[config.mk]
export PLATFORM = asap7
export DESIGN_NAME = alu_issue
export DESIGN_NICKNAME = d
export VERILOG_FILES = /design/src/rtl/alu_pkg.sv /design/src/rtl/alu.sv /design/src/rtl/alu_issue.sv
export SDC_FILE = /design/constraint.sdc
export NUM_CORES = 1
export LEC_CHECK = 0
export ABC_CLOCK_PERIOD_IN_PS = 356
export BUFFER_PORTS_ARGS = -buffer_cell BUFx2_ASAP7_75t_R
export CAP_MARGIN = 20
export CORE_MARGIN = 0.75
export CORE_UTILIZATION = 40
export CORNER = BC
export DETAILED_ROUTE_END_ITERATION = 8
export PLACE_DENSITY = 0.69
export SETUP_SLACK_MARGIN = 15.0
export SKIP_CTS_REPAIR_TIMING = 1
export SLEW_MARGIN = 20
export SYNTH_ARGS = -nofsm -noshare
export SYNTH_HDL_FRONTEND = slang
export SYNTH_SLANG_ARGS = --single-unit
[constraint.sdc]
# times in ps, capacitances in fF
create_clock -name clk -period 356 [get_ports clk]
set_input_delay 71.2 -clock clk [delete_from_list [all_inputs] [get_ports clk]]
set_output_delay 71.2 -clock clk [all_outputs]
set_load 2 [all_outputs]
[src/rtl/alu_pkg.sv]
// ---------------------------------------------------------------------------
// alu_pkg -- constants shared by the ALU and its issue stage.
//   alu_op_e        : 4-bit ALU operation encoding
//   OPC_*           : RV32I major opcodes decoded by alu_issue
//   imm_i/u/b()     : RV32I immediate extraction helpers
// ---------------------------------------------------------------------------
package alu_pkg;

    typedef enum logic [3:0] {
        ALU_ADD  = 4'b0000,
        ALU_SUB  = 4'b0001,
        ALU_SLL  = 4'b0010,
        ALU_SLT  = 4'b0011,
        ALU_SLTU = 4'b0100,
        ALU_XOR  = 4'b0101,
        ALU_OR   = 4'b0110,
        ALU_AND  = 4'b0111,
        ALU_SRL  = 4'b1000,
        ALU_SRA  = 4'b1001
    } alu_op_e;

    localparam logic [6:0] OPC_OP     = 7'b0110011;
    localparam logic [6:0] OPC_OP_IMM = 7'b0010011;
    localparam logic [6:0] OPC_LUI    = 7'b0110111;
    localparam logic [6:0] OPC_AUIPC  = 7'b0010111;
    localparam logic [6:0] OPC_BRANCH = 7'b1100011;

    function automatic logic [31:0] imm_i(input logic [31:0] instr);
        return {{20{instr[31]}}, instr[31:20]};
    endfunction

    function automatic logic [31:0] imm_u(input logic [31:0] instr);
        return {instr[31:12], 12'b0};
    endfunction

    function automatic logic [31:0] imm_b(input logic [31:0] instr);
        return {{19{instr[31]}}, instr[31], instr[7], instr[30:25], instr[11:8], 1'b0};
    endfunction

endpackage

[src/rtl/alu.sv]
// ---------------------------------------------------------------------------
// alu -- purely combinational 32-bit integer ALU.
//   operand_a, operand_b : 32-bit operands
//   opcode               : 4-bit operation (alu_op_e)
//   result               : 32-bit result, wraps modulo 2^32
//   z                    : high when result is zero
// Shift amounts use operand_b[4:0].
// ---------------------------------------------------------------------------
module alu
    import alu_pkg::*;
(
    input  logic [31:0] operand_a,
    input  logic [31:0] operand_b,
    input  logic [3:0]  opcode,
    output logic [31:0] result,
    output logic        z
);

    always_comb begin
        result = '0;
        case (opcode)
            ALU_ADD:  result = operand_a + operand_b;
            ALU_SUB:  result = operand_a - operand_b;
            ALU_SLL:  result = operand_a << operand_b[4:0];
            ALU_SLT:  result = {31'b0, $signed(operand_a) < $signed(operand_b)};
            ALU_SLTU: result = {31'b0, operand_a < operand_b};
            ALU_XOR:  result = operand_a ^ operand_b;
            ALU_OR:   result = operand_a | operand_b;
            ALU_AND:  result = operand_a & operand_b;
            ALU_SRL:  result = operand_a >> operand_b[4:0];
            ALU_SRA:  result = $unsigned($signed(operand_a) >>> operand_b[4:0]);
            default:  result = '0;
        endcase
    end

    assign z = (result == 32'd0);

endmodule

[src/rtl/alu_issue.sv]
// ---------------------------------------------------------------------------
// alu_issue -- RV32I integer decode/issue stage in front of the alu.
// Two register stages: S1 holds the decoded operation and operands, the alu
// evaluates combinationally off S1, and S2 holds the writeback beat.
//
// Ports
//   clk, rst                      clock, synchronous active-high reset
//   in_valid/in_ready             instruction handshake
//   in_instr, in_pc               instruction word and its PC
//   in_rs1_data, in_rs2_data      source register values
//   out_valid/out_ready           writeback handshake
//   out_rd, out_wdata, out_we     destination, result, write enable
//   out_illegal                   illegal-instruction beat flag
//   out_br_taken, out_br_target   branch outcome (ALU_ISSUE_BRANCH_EN only)
//
// Parameter ILLEGAL_TRAP: 1 = illegal instructions emit a flagged beat,
//                         0 = they are accepted and silently dropped.
// Macro ALU_ISSUE_BRANCH_EN: decode BRANCH; otherwise BRANCH is illegal.
//
// Handshake: a transfer happens on a rising edge where valid and ready are
// both high. While out_valid is high and out_ready low every out_* signal
// holds; in_ready may depend combinationally on out_ready.
// ---------------------------------------------------------------------------
module alu_issue
    import alu_pkg::*;
#(
    parameter int ILLEGAL_TRAP = 1
) (
    input  logic        clk,
    input  logic        rst,
    input  logic        in_valid,
    output logic        in_ready,
    input  logic [31:0] in_instr,
    input  logic [31:0] in_pc,
    input  logic [31:0] in_rs1_data,
    input  logic [31:0] in_rs2_data,
    output logic        out_valid,
    input  logic        out_ready,
    output logic [4:0]  out_rd,
    output logic [31:0] out_wdata,
    output logic        out_we,
`ifdef ALU_ISSUE_BRANCH_EN
    output logic        out_br_taken,
    output logic [31:0] out_br_target,
`endif
    output logic        out_illegal
);

    localparam bit TRAP_EN = (ILLEGAL_TRAP != 0);

    // ---------------- decode ----------------
    logic [6:0]  w_opc;
    logic [2:0]  w_f3;
    logic [6:0]  w_f7;
    logic [3:0]  w_dec_op;
    logic [31:0] w_dec_a;
    logic [31:0] w_dec_b;
    logic        w_dec_illegal;
    logic        w_dec_branch;

    assign w_opc = in_instr[6:0];
    assign w_f3  = in_instr[14:12];
    assign w_f7  = in_instr[31:25];

    always_comb begin
        w_dec_op      = ALU_ADD;
        w_dec_a       = in_rs1_data;
        w_dec_b       = in_rs2_data;
        w_dec_illegal = 1'b0;
        w_dec_branch  = 1'b0;
        case (w_opc)
            OPC_OP: begin
                case (w_f3)
                    3'b000:  w_dec_op = w_f7[5] ? ALU_SUB : ALU_ADD;
                    3'b001:  w_dec_op = ALU_SLL;
                    3'b010:  w_dec_op = ALU_SLT;
                    3'b011:  w_dec_op = ALU_SLTU;
                    3'b100:  w_dec_op = ALU_XOR;
                    3'b101:  w_dec_op = w_f7[5] ? ALU_SRA : ALU_SRL;
                    3'b110:  w_dec_op = ALU_OR;
                    default: w_dec_op = ALU_AND;
                endcase
                // 0100000 is only meaningful as sub / sra
                if (w_f7 == 7'b0100000)
                    w_dec_illegal = !((w_f3 == 3'b000) || (w_f3 == 3'b101));
                else if (w_f7 != 7'b0000000)
                    w_dec_illegal = 1'b1;
            end
            OPC_OP_IMM: begin
                w_dec_b = imm_i(in_instr);
                case (w_f3)
                    3'b000:  w_dec_op = ALU_ADD;
                    3'b001: begin
                        w_dec_op      = ALU_SLL;
                        w_dec_illegal = (w_f7 != 7'b0000000);
                    end
                    3'b010:  w_dec_op = ALU_SLT;
                    3'b011:  w_dec_op = ALU_SLTU;
                    3'b100:  w_dec_op = ALU_XOR;
                    3'b101: begin
                        w_dec_op      = w_f7[5] ? ALU_SRA : ALU_SRL;
                        w_dec_illegal = (w_f7 != 7'b0000000) && (w_f7 != 7'b0100000);
                    end
                    3'b110:  w_dec_op = ALU_OR;
                    default: w_dec_op = ALU_AND;
                endcase
            end
            OPC_LUI: begin
                w_dec_a = 32'd0;
                w_dec_b = imm_u(in_instr);
            end
            OPC_AUIPC: begin
                w_dec_a = in_pc;
                w_dec_b = imm_u(in_instr);
            end
`ifdef ALU_ISSUE_BRANCH_EN
            OPC_BRANCH: begin
                w_dec_branch = 1'b1;
                // funct3[2]=0: equality via sub/z; otherwise slt or sltu
                if (!w_f3[2])
                    w_dec_op = ALU_SUB;
                else
                    w_dec_op = w_f3[1] ? ALU_SLTU : ALU_SLT;
                w_dec_illegal = (w_f3[2:1] == 2'b01);
            end
`endif
            default: w_dec_illegal = 1'b1;
        endcase
    end

    // ---------------- pipeline control ----------------
    logic r_s1_valid;
    logic r_s2_valid;
    logic w_s2_load;
    logic w_in_ready;

    assign w_s2_load  = !r_s2_valid || out_ready;
    assign w_in_ready = !r_s1_valid || w_s2_load;   // S1 advances whenever S2 loads
    assign in_ready   = w_in_ready;
    assign out_valid  = r_s2_valid;

    // ---------------- S1 ----------------
    logic [3:0]  r_s1_op;
    logic [31:0] r_s1_a;
    logic [31:0] r_s1_b;
    logic [4:0]  r_s1_rd;
    logic        r_s1_we;
    logic        r_s1_illegal;
`ifdef ALU_ISSUE_BRANCH_EN
    logic        r_s1_branch;
    logic        r_s1_br_eq;
    logic        r_s1_br_inv;
    logic [31:0] r_s1_pc;
    logic [31:0] r_s1_imm_b;
`endif

    always_ff @(posedge clk) begin
        if (rst) begin
            r_s1_valid   <= 1'b0;
            r_s1_op      <= 4'd0;
            r_s1_a       <= 32'd0;
            r_s1_b       <= 32'd0;
            r_s1_rd      <= 5'd0;
            r_s1_we      <= 1'b0;
            r_s1_illegal <= 1'b0;
`ifdef ALU_ISSUE_BRANCH_EN
            r_s1_branch  <= 1'b0;
            r_s1_br_eq   <= 1'b0;
            r_s1_br_inv  <= 1'b0;
            r_s1_pc      <= 32'd0;
            r_s1_imm_b   <= 32'd0;
`endif
        end else if (w_in_ready) begin
            // A dropped illegal instruction completes its handshake but never occupies S1
            r_s1_valid   <= in_valid && (!w_dec_illegal || TRAP_EN);
            r_s1_op      <= w_dec_op;
            r_s1_a       <= w_dec_a;
            r_s1_b       <= w_dec_b;
            // Beats without a register result carry rd=0
            r_s1_rd      <= (w_dec_illegal || w_dec_branch) ? 5'd0 : in_instr[11:7];
            r_s1_we      <= !w_dec_illegal && !w_dec_branch && (in_instr[11:7] != 5'd0);
            r_s1_illegal <= w_dec_illegal;
`ifdef ALU_ISSUE_BRANCH_EN
            r_s1_branch  <= w_dec_branch && !w_dec_illegal;
            r_s1_br_eq   <= !w_f3[2];
            r_s1_br_inv  <= w_f3[0];
            r_s1_pc      <= in_pc;
            r_s1_imm_b   <= imm_b(in_instr);
`endif
        end
    end

    // ---------------- execute ----------------
    logic [31:0] w_alu_result;
    logic        w_alu_z;
    logic        w_no_data;

    alu u_alu (
        .operand_a (r_s1_a),
        .operand_b (r_s1_b),
        .opcode    (r_s1_op),
        .result    (w_alu_result),
        .z         (w_alu_z)
    );

`ifdef ALU_ISSUE_BRANCH_EN
    logic [31:0] w_br_target;
    logic        w_br_taken;
    assign w_br_target = r_s1_pc + r_s1_imm_b;
    assign w_br_taken  = r_s1_branch &&
                         (r_s1_br_inv ^ (r_s1_br_eq ? w_alu_z : w_alu_result[0]));
    assign w_no_data   = r_s1_illegal || r_s1_branch;
`else
    assign w_no_data   = r_s1_illegal;
`endif

    // ---------------- S2 ----------------
    logic [4:0]  r_out_rd;
    logic [31:0] r_out_wdata;
    logic        r_out_we;
    logic        r_out_illegal;
`ifdef ALU_ISSUE_BRANCH_EN
    logic        r_out_br_taken;
    logic [31:0] r_out_br_target;
`endif

    always_ff @(posedge clk) begin
        if (rst) begin
            r_s2_valid      <= 1'b0;
            r_out_rd        <= 5'd0;
            r_out_wdata     <= 32'd0;
            r_out_we        <= 1'b0;
            r_out_illegal   <= 1'b0;
`ifdef ALU_ISSUE_BRANCH_EN
            r_out_br_taken  <= 1'b0;
            r_out_br_target <= 32'd0;
`endif
        end else if (w_s2_load) begin
            r_s2_valid <= r_s1_valid;
            if (r_s1_valid) begin
                r_out_rd      <= r_s1_rd;
                r_out_we      <= r_s1_we;
                r_out_illegal <= r_s1_illegal;
                // A zero result (z) takes the same constant path as a beat with no data
                r_out_wdata   <= (w_no_data || w_alu_z) ? 32'd0 : w_alu_result;
`ifdef ALU_ISSUE_BRANCH_EN
                r_out_br_taken  <= w_br_taken;
                r_out_br_target <= r_s1_branch ? w_br_target : 32'd0;
`endif
            end
        end
    end

    assign out_rd      = r_out_rd;
    assign out_wdata   = r_out_wdata;
    assign out_we      = r_out_we;
    assign out_illegal = r_out_illegal;
`ifdef ALU_ISSUE_BRANCH_EN
    assign out_br_taken  = r_out_br_taken;
    assign out_br_target = r_out_br_target;
`endif

endmodule

==> results.md, run 1 <==
- Result of the run: complete, no violations
- Depth of the CTS H-tree: 4
- Storage cell area: 33.88 um2
- Period Utilization, post-route: 95.27%
- Leading area contributor after synthesis: DFFHQNx1
- Detailed-route DRC error count: 0
- Post-synthesis sequential area ratio: 14.36%
- Share of final-layout standard cells stronger than drive strength 1: 46.26%
- Gate count of the mapped netlist: 2104
- Inserted Clock Buffers: 17
- Critical Setup Path Class: flip-flop to flip-flop
- Max incr delay on CP: 67 ps
- Total chip power: 2354 uW
- Root buffer cell: BUFx8
- TritonCTS clock tree: built
- Pins Over Slew Limit: 0
- Switching power: 843.5 uW
- Worst Setup Slack, final: 16.83 ps
- Most area-consuming cells after synthesis: DFFHQNx1 14%, OA21x2 9.6%, AO21x1 6.7%
- Net count after synthesis: 2237
- Yosys cell types: 47
- Most common cell in the synthesized netlist: OA21x2
- Cells traversed along the worst timing path: INVx1, BUFx6f, OA211x2, OR3x1, OAI21x1, AOI211x1, OA211x2, OA211x2, AO21x1, OAI22x1
- Cell Int Power: 1510 uW
- ANT nets after route: 0
- Worst path depth: 10
- Post-detailed-routing wire length: 7855 um
- Number of synthesized register bits: 116
- Port Buffers: 172
- Number of fill cells: 2917
- First-pass DRT Iterations: 4
- Hold Path Class: input port to flip-flop
- Terminus of the critical flop-to-flop path: out_wdata[21]
- Termination of the worst setup path: out_wdata[21]
- Initial core utilization: 40.42%
- Source-to-sink clock delay at the later pin of the worst-skew pair: 69 ps
- Die height: 25.76 um
- Antenna fix cells: 0
- Unrepaired setup endpoints after global routing: false
- Post-layout minimum cycle time: 339.2 ps
- Number of clock sinks: 116
- Rel. slew slack: 53.50%
- Critical path data required time: 402 ps
- Leading register cell type out of synthesis: DFFHQNx1
- Power density normalized to cell area: 9170 nW/um2
- Clock skew after layout: 15.19 ps
- Std cell rows: 89
- Post-detailed-placement cell area: 248.3 um2
- Setup slack of the most critical reg-to-reg path: 17 ps
- Multi-input gate area: 179.8 um2
- Share of power burned in the clock network: 34.0%
- Vias per inst: 9.426
- Via count of the first global-routing pass: 19250
- Switching share of power: 35.84%
- Critical-path top delay cell: DFFHQNx2
- Arrival time at the worst endpoint: 385 ps
- CP Max Fanout: 34
- Share of flip-flops with an asynchronous set or reset: 0%
- Worst Setup SP: r_s1_b[2]
- Dpl hpwl: 6334 um
- Power share of the sequential group: 23.8%
- Maximum buffer depth of the clock tree: 2
- Total routing resource utilization after global routing: 13.62%
- Final sum of negative setup slack: 0 ps
- Maximum number of pins on one net before global-route repair: 84
- Via count: 22590
- Pre-CTS setup slack: 36.08 ps
- Synth top cells by count: 221 x OA21x2, 180 x AO21x1, 155 x BUFx2
- Endpoints failing hold: 0
- Slew at the pin with the worst max-slew slack: 148.8 ps
- Clk slew on worst S/H paths: 12 ps
- CP Buf/Inv Count: 2
- Drt initial violations: 756
- Fin area: 256.7 um2
- Highest Clock Rate: 2948 MHz
- Post-layout net count: 2338
- Reg2Reg Depth: 10
- Cell Area, Synth: 235.5 um2
- Worst VDD drop: 4.718 mV
- Combinational power share: 42.2%
- Leakage: 0.1736 uW
- Global-route wire length before repair: 11290 um
- Category of the worst setup path capture point: flip-flop
- # setup viols final: 0
- I/O pins: 173
- Total of max-cap violations: 0
- Routability cong.: 0.7144
- Setup crit start kind: flip-flop
- Per-cell routed wire length: 3.278 um
- Placed insts: 2361
- Total global routing overflow: 0
- Area inside the core boundary: 582.6 um2
- Synth Warn #: 1
- Startpoint of the worst-slack reg-to-reg timing path: r_s1_b[2]
- CP delay by family, top: compound AO/OA/AOI/OAI gates
- Count of non-filler cells in the finished layout: 2396
- Crit-path most repeated cell: OA211x2
- Syn-to-layout area delta: 8.990%
- Die X: 25.76 um
- Fraction of synthesized cell area taken by the top area cell type: 14.36%
- Mean post-synth cell area: 0.1119 um2
- Area of the die: 663.7 um2
==> sequential cells by signal, indices dropped and copies added (netlist names) <==
register and cells:
r_s1_valid 1, out_rd 5, r_s1_op 4, r_s1_rd 5
out_illegal 1, r_s1_a 32, r_s1_illegal 1, r_s1_we 1
out_we 1, out_valid 1, r_s1_b 32, out_wdata 32
==> power by group through the flow <==
stage / Sequential [uW] / Clock (uW) / Combinational (uW)
after floorplan: 551 / 0 / 827
after global placement: 572 / 0 / 963
after detailed placement: 573 / 0 / 968
after CTS: 560 / 800 / 970
after global routing: 562 / 824 / 1010
final: 560 / 800 / 994
==> worst reg2reg max path, stage delays in order (launching register included) <==
cell	delay, ps
DFFHQNx2	67
INVx1	23
BUFx6f	23
OA211x2	66
OR3x1	25
OAI21x1	8
AOI211x1	13
OA211x2	32
OA211x2	27
AO21x1	20
OAI22x1	11
==> cell families (layout without fill, tap and decap cells) <==
logic type      count (synthesis)  after routing  share of synthesized area [%]
fa+ha+maj                      28             28                          1.591
xor+xnor                       88             88                          6.049
flops                         116            116                          14.36
buf+inv                       348            462                          9.349
simple gates                  628            628                          24.00
compound gates                896            896                          44.65
==> metrics by stage <==
step | hold slack, ps | util [%]
after floorplan | 34.02 | -
after global placement | 35.50 | 42.61
after detailed placement | 35.71 | 42.61
after CTS | 19.10 | 43.95
after global routing | 18.91 | 44.05
final | 20.27 | 44.05
==> layer usage <==
layer	routed length, um	track usage [%]	up-vias
M7	0	0	-
M6	6	0	0
M5	303	3.682	10
M4	1315	5.146	300
M3	3601	26.25	2394
M2	2628	31.33	11940
M1	-	-	7942
==> how the worst min path moves through the flow <==
stage,slack (ps),start,end,cells after the start
after floorplan,34,out_wdata[23],out_wdata[23],1
after global placement,35,out_wdata[9],out_wdata[9],1
after detailed placement,36,out_wdata[3],out_wdata[3],1
after CTS,19,in_valid,r_s1_valid,2
after global routing,19,in_valid,r_s1_valid,2
final,20,in_valid,r_s1_valid,2
==> layout by cell type (no fill, tap or decap), types with 8 or more instances in the layout <==
cell type	netlist	routed
DFFHQNx1	116	112
BUFx2	155	172
OR3x1	72	72
OAI21x1	48	48
AOI22x1	32	32
XNOR2x1	9	9
AO221x1	65	65
BUFx3	33	90
BUFx6f	4	15
INVx1	148	147
AND5x1	8	8
NOR2x1	74	74
XNOR2x2	55	55
MAJx2	27	27
AOI211x1	14	14
AND4x1	14	14
AOI221x1	12	12
AO21x1	180	179
AND2x2	129	127
BUFx16f	0	17
AO32x1	25	25
AO22x1	62	62
OA22x2	15	15
OR2x2	79	79
OA21x2	221	221
XOR2x2	24	24
OR4x1	36	36
OA211x2	128	128
AND3x1	93	93
NAND2x1	110	110
AOI21x1	34	34
OAI22x1	34	34
==> cell type report <==
type | instances | area share, %
inverter | 151 | 2.602
tap | 178 | 2.022
multi-input combinational | 1640 | 70.05
timing repair buffer | 279 | 9.100
clock buffer | 19 | 2.249
clock inverter | 13 | 0.7782
sequential | 116 | 13.20
Power figures use the tool's default switching activity.
==> inputs of run 2 (changes only) <==
--- a/config.mk
+++ b/config.mk
@@ -5,14 +5,15 @@
 export SDC_FILE = /design/constraint.sdc
 export NUM_CORES = 1
 export LEC_CHECK = 0
-export ABC_CLOCK_PERIOD_IN_PS = 356
+export ABC_CLOCK_PERIOD_IN_PS = 385
 export BUFFER_PORTS_ARGS = -buffer_cell BUFx2_ASAP7_75t_R
 export CAP_MARGIN = 20
 export CORE_MARGIN = 0.75
 export CORE_UTILIZATION = 40
 export CORNER = BC
 export DETAILED_ROUTE_END_ITERATION = 8
-export PLACE_DENSITY = 0.69
+export PLACE_DENSITY = 0.66
+export RECOVER_POWER = 50
 export SETUP_SLACK_MARGIN = 15.0
 export SKIP_CTS_REPAIR_TIMING = 1
 export SLEW_MARGIN = 20
==> constraint.sdc (replaced) <==
# times in ps, capacitances in fF
create_clock -name clk -period 385 [get_ports clk]
set_input_delay 77 -clock clk [delete_from_list [all_inputs] [get_ports clk]]
set_output_delay 77 -clock clk [all_outputs]
set_load 2 [all_outputs]
==> results.md, run 2 (synthesis gave the netlist of run 1 again) <==
- Total of max-cap violations: 0
- Area of the die: 663.7 um2
- Switching power: 815.6 uW
- Hold Path Class: input port to flip-flop
- Number of clock sinks: 116
- Placed insts: 2348
- Count of non-filler cells in the finished layout: 2380
- Endpoints failing hold: 0
- Combinational power share: 40.5%
- Post-detailed-routing wire length: 7896 um
- Root buffer cell: BUFx8
- Dpl hpwl: 6347 um
- Syn-to-layout area delta: 8.507%
- Highest Clock Rate: 2804 MHz
- Arrival time at the worst endpoint: 413 ps
- Source-to-sink clock delay at the later pin of the worst-skew pair: 79 ps
- Period Utilization, post-route: 92.62%
- Detailed-route DRC error count: 0
- Via count of the first global-routing pass: 19090
- I/O pins: 173
- Routability cong.: 0.7079
- Via count: 22590
- Most common cell after layout, fill and taps aside: OA21x2
- Die height: 25.76 um
- Category of the worst setup path capture point: flip-flop
- TritonCTS clock tree: built
- Global-route wire length before repair: 11340 um
- Antenna fix cells: 0
- Total routing resource utilization after global routing: 13.66%
- Critical path data required time: 441 ps
- Power share of the sequential group: 23.5%
- Inserted Clock Buffers: 17
- Power density normalized to cell area: 8729 nW/um2
- Setup crit start kind: flip-flop
- Pins Over Slew Limit: 0
- Depth of the CTS H-tree: 4
- Total global routing overflow: 0
- Clock skew after layout: 15.15 ps
- Total chip power: 2230 uW
- # setup viols final: 0
- Die X: 25.76 um
- Pre-CTS setup slack: 51.90 ps
- Leakage: 0.1706 uW
- Worst VDD drop: 5.263 mV
- Area inside the core boundary: 582.6 um2
- ANT nets after route: 0
- Std cell rows: 89
- Critical Setup Path Class: flip-flop to flip-flop
- CP Max Fanout: 54
- Initial core utilization: 40.42%
- Share of power burned in the clock network: 36.0%
- Per-cell routed wire length: 3.318 um
- Maximum buffer depth of the clock tree: 2
- First-pass DRT Iterations: 4
- Post-layout net count: 2322
- Cell Int Power: 1415 uW
- Rel. slew slack: 23.21%
- Share of final-layout standard cells stronger than drive strength 1: 45.82%
- Port Buffers: 172
- Maximum number of pins on one net before global-route repair: 77
- Worst Setup Slack, final: 28.40 ps
- Post-layout minimum cycle time: 356.6 ps
- Final sum of negative setup slack: 0 ps
- Clk slew on worst S/H paths: 17 ps
- Commonest cells after routing, fill and taps aside: 221 x OA21x2, 180 x AO21x1, 175 x BUFx2, 147 x INVx1, 129 x AND2x2
- Slew at the pin with the worst max-slew slack: 245.7 ps
- Drt initial violations: 803
- Switching share of power: 36.57%
- Vias per inst: 9.490
- Post-route core utilization: 43.86%
- Unrepaired setup endpoints after global routing: false
- Result of the run: complete, no violations
-- run 2: changes by cell type in the layout (fill, tap and decap cells not counted), moves of 2 or more --
cell,before,now
CKINVDCx5p33,3,1
AND2x2,127,129
INVx3,3,1
BUFx3,90,80
INVx8,1,4
CKINVDCx6p67,0,2
BUFx12,2,0
INVx5,5,1
CKINVDCx8,0,4
BUFx2,172,175
BUFx6f,15,8
AND2x4,3,1
-- run 2: routing by layer --
metal | routed length, um | track usage [%] | up-vias | share of wire (%)
M1 | - | - | 7909 | -
M2 | 2737 | 32.00 | 12110 | 35
M3 | 3596 | 26.09 | 2304 | 46
M4 | 1331 | 5.950 | 255 | 17
M5 | 223 | 2.493 | 12 | 2.8
M6 | 7 | 0 | 0 | 0.089
M7 | 0 | 0 | - | 0
-- run 2: worst paths after layout --
check | cells past startpoint | from | slack (ps) | endpoint
setup / recovery | 11 | r_s1_b[0] | 28 | out_wdata[28]
hold / removal | 2 | in_valid | 23 | r_s1_valid
hold reg to reg | 1 | out_wdata[22] | 36 | out_wdata[22]
setup reg to reg | 11 | r_s1_b[0] | 28 | out_wdata[28]
-- run 2: cell type report --
| type | count | area [um2] |
|---|---|---|
| Clock buffer | 18 | 5.745 |
| Clock inverter | 14 | 3.455 |
| Fill cell | 2904 | 327.1 |
| Inverter | 151 | 6.678 |
| Multi-Input combinational cell | 1640 | 179.7 |
| Sequential cell | 116 | 33.88 |
| Tap cell | 178 | 5.190 |
| Timing Repair Buffer | 263 | 20.92 |
-- run 2: power by group through the flow --
stage               clock network [uW]  logic [uW]  registers (uW)
floorplan                            0         762             509
global placement                     0         880             535
detailed placement                   0         883             536
CTS                                790         885             523
global route                       817         922             525
finish                             803         904             523
-- run 2: through the flow --
stage / hold slack [ps] / instance area, um2
floorplan: 34.02 / 235.5
global placement: 35.52 / 246.4
detailed placement: 35.59 / 246.4
CTS: 22.63 / 255.6
global route: 24.87 / 255.5
finish: 22.71 / 255.5
-- run 2: worst max-delay path, cell delays in order (launching register included) --
cell,delay (ps)
DFFHQNx2,57
INVx2,10
BUFx6f,21
OA211x2,52
AO21x1,24
OR4x1,28
OA211x2,27
OA211x2,31
OA21x2,15
OA211x2,24
OR3x1,22
AOI21x1,9
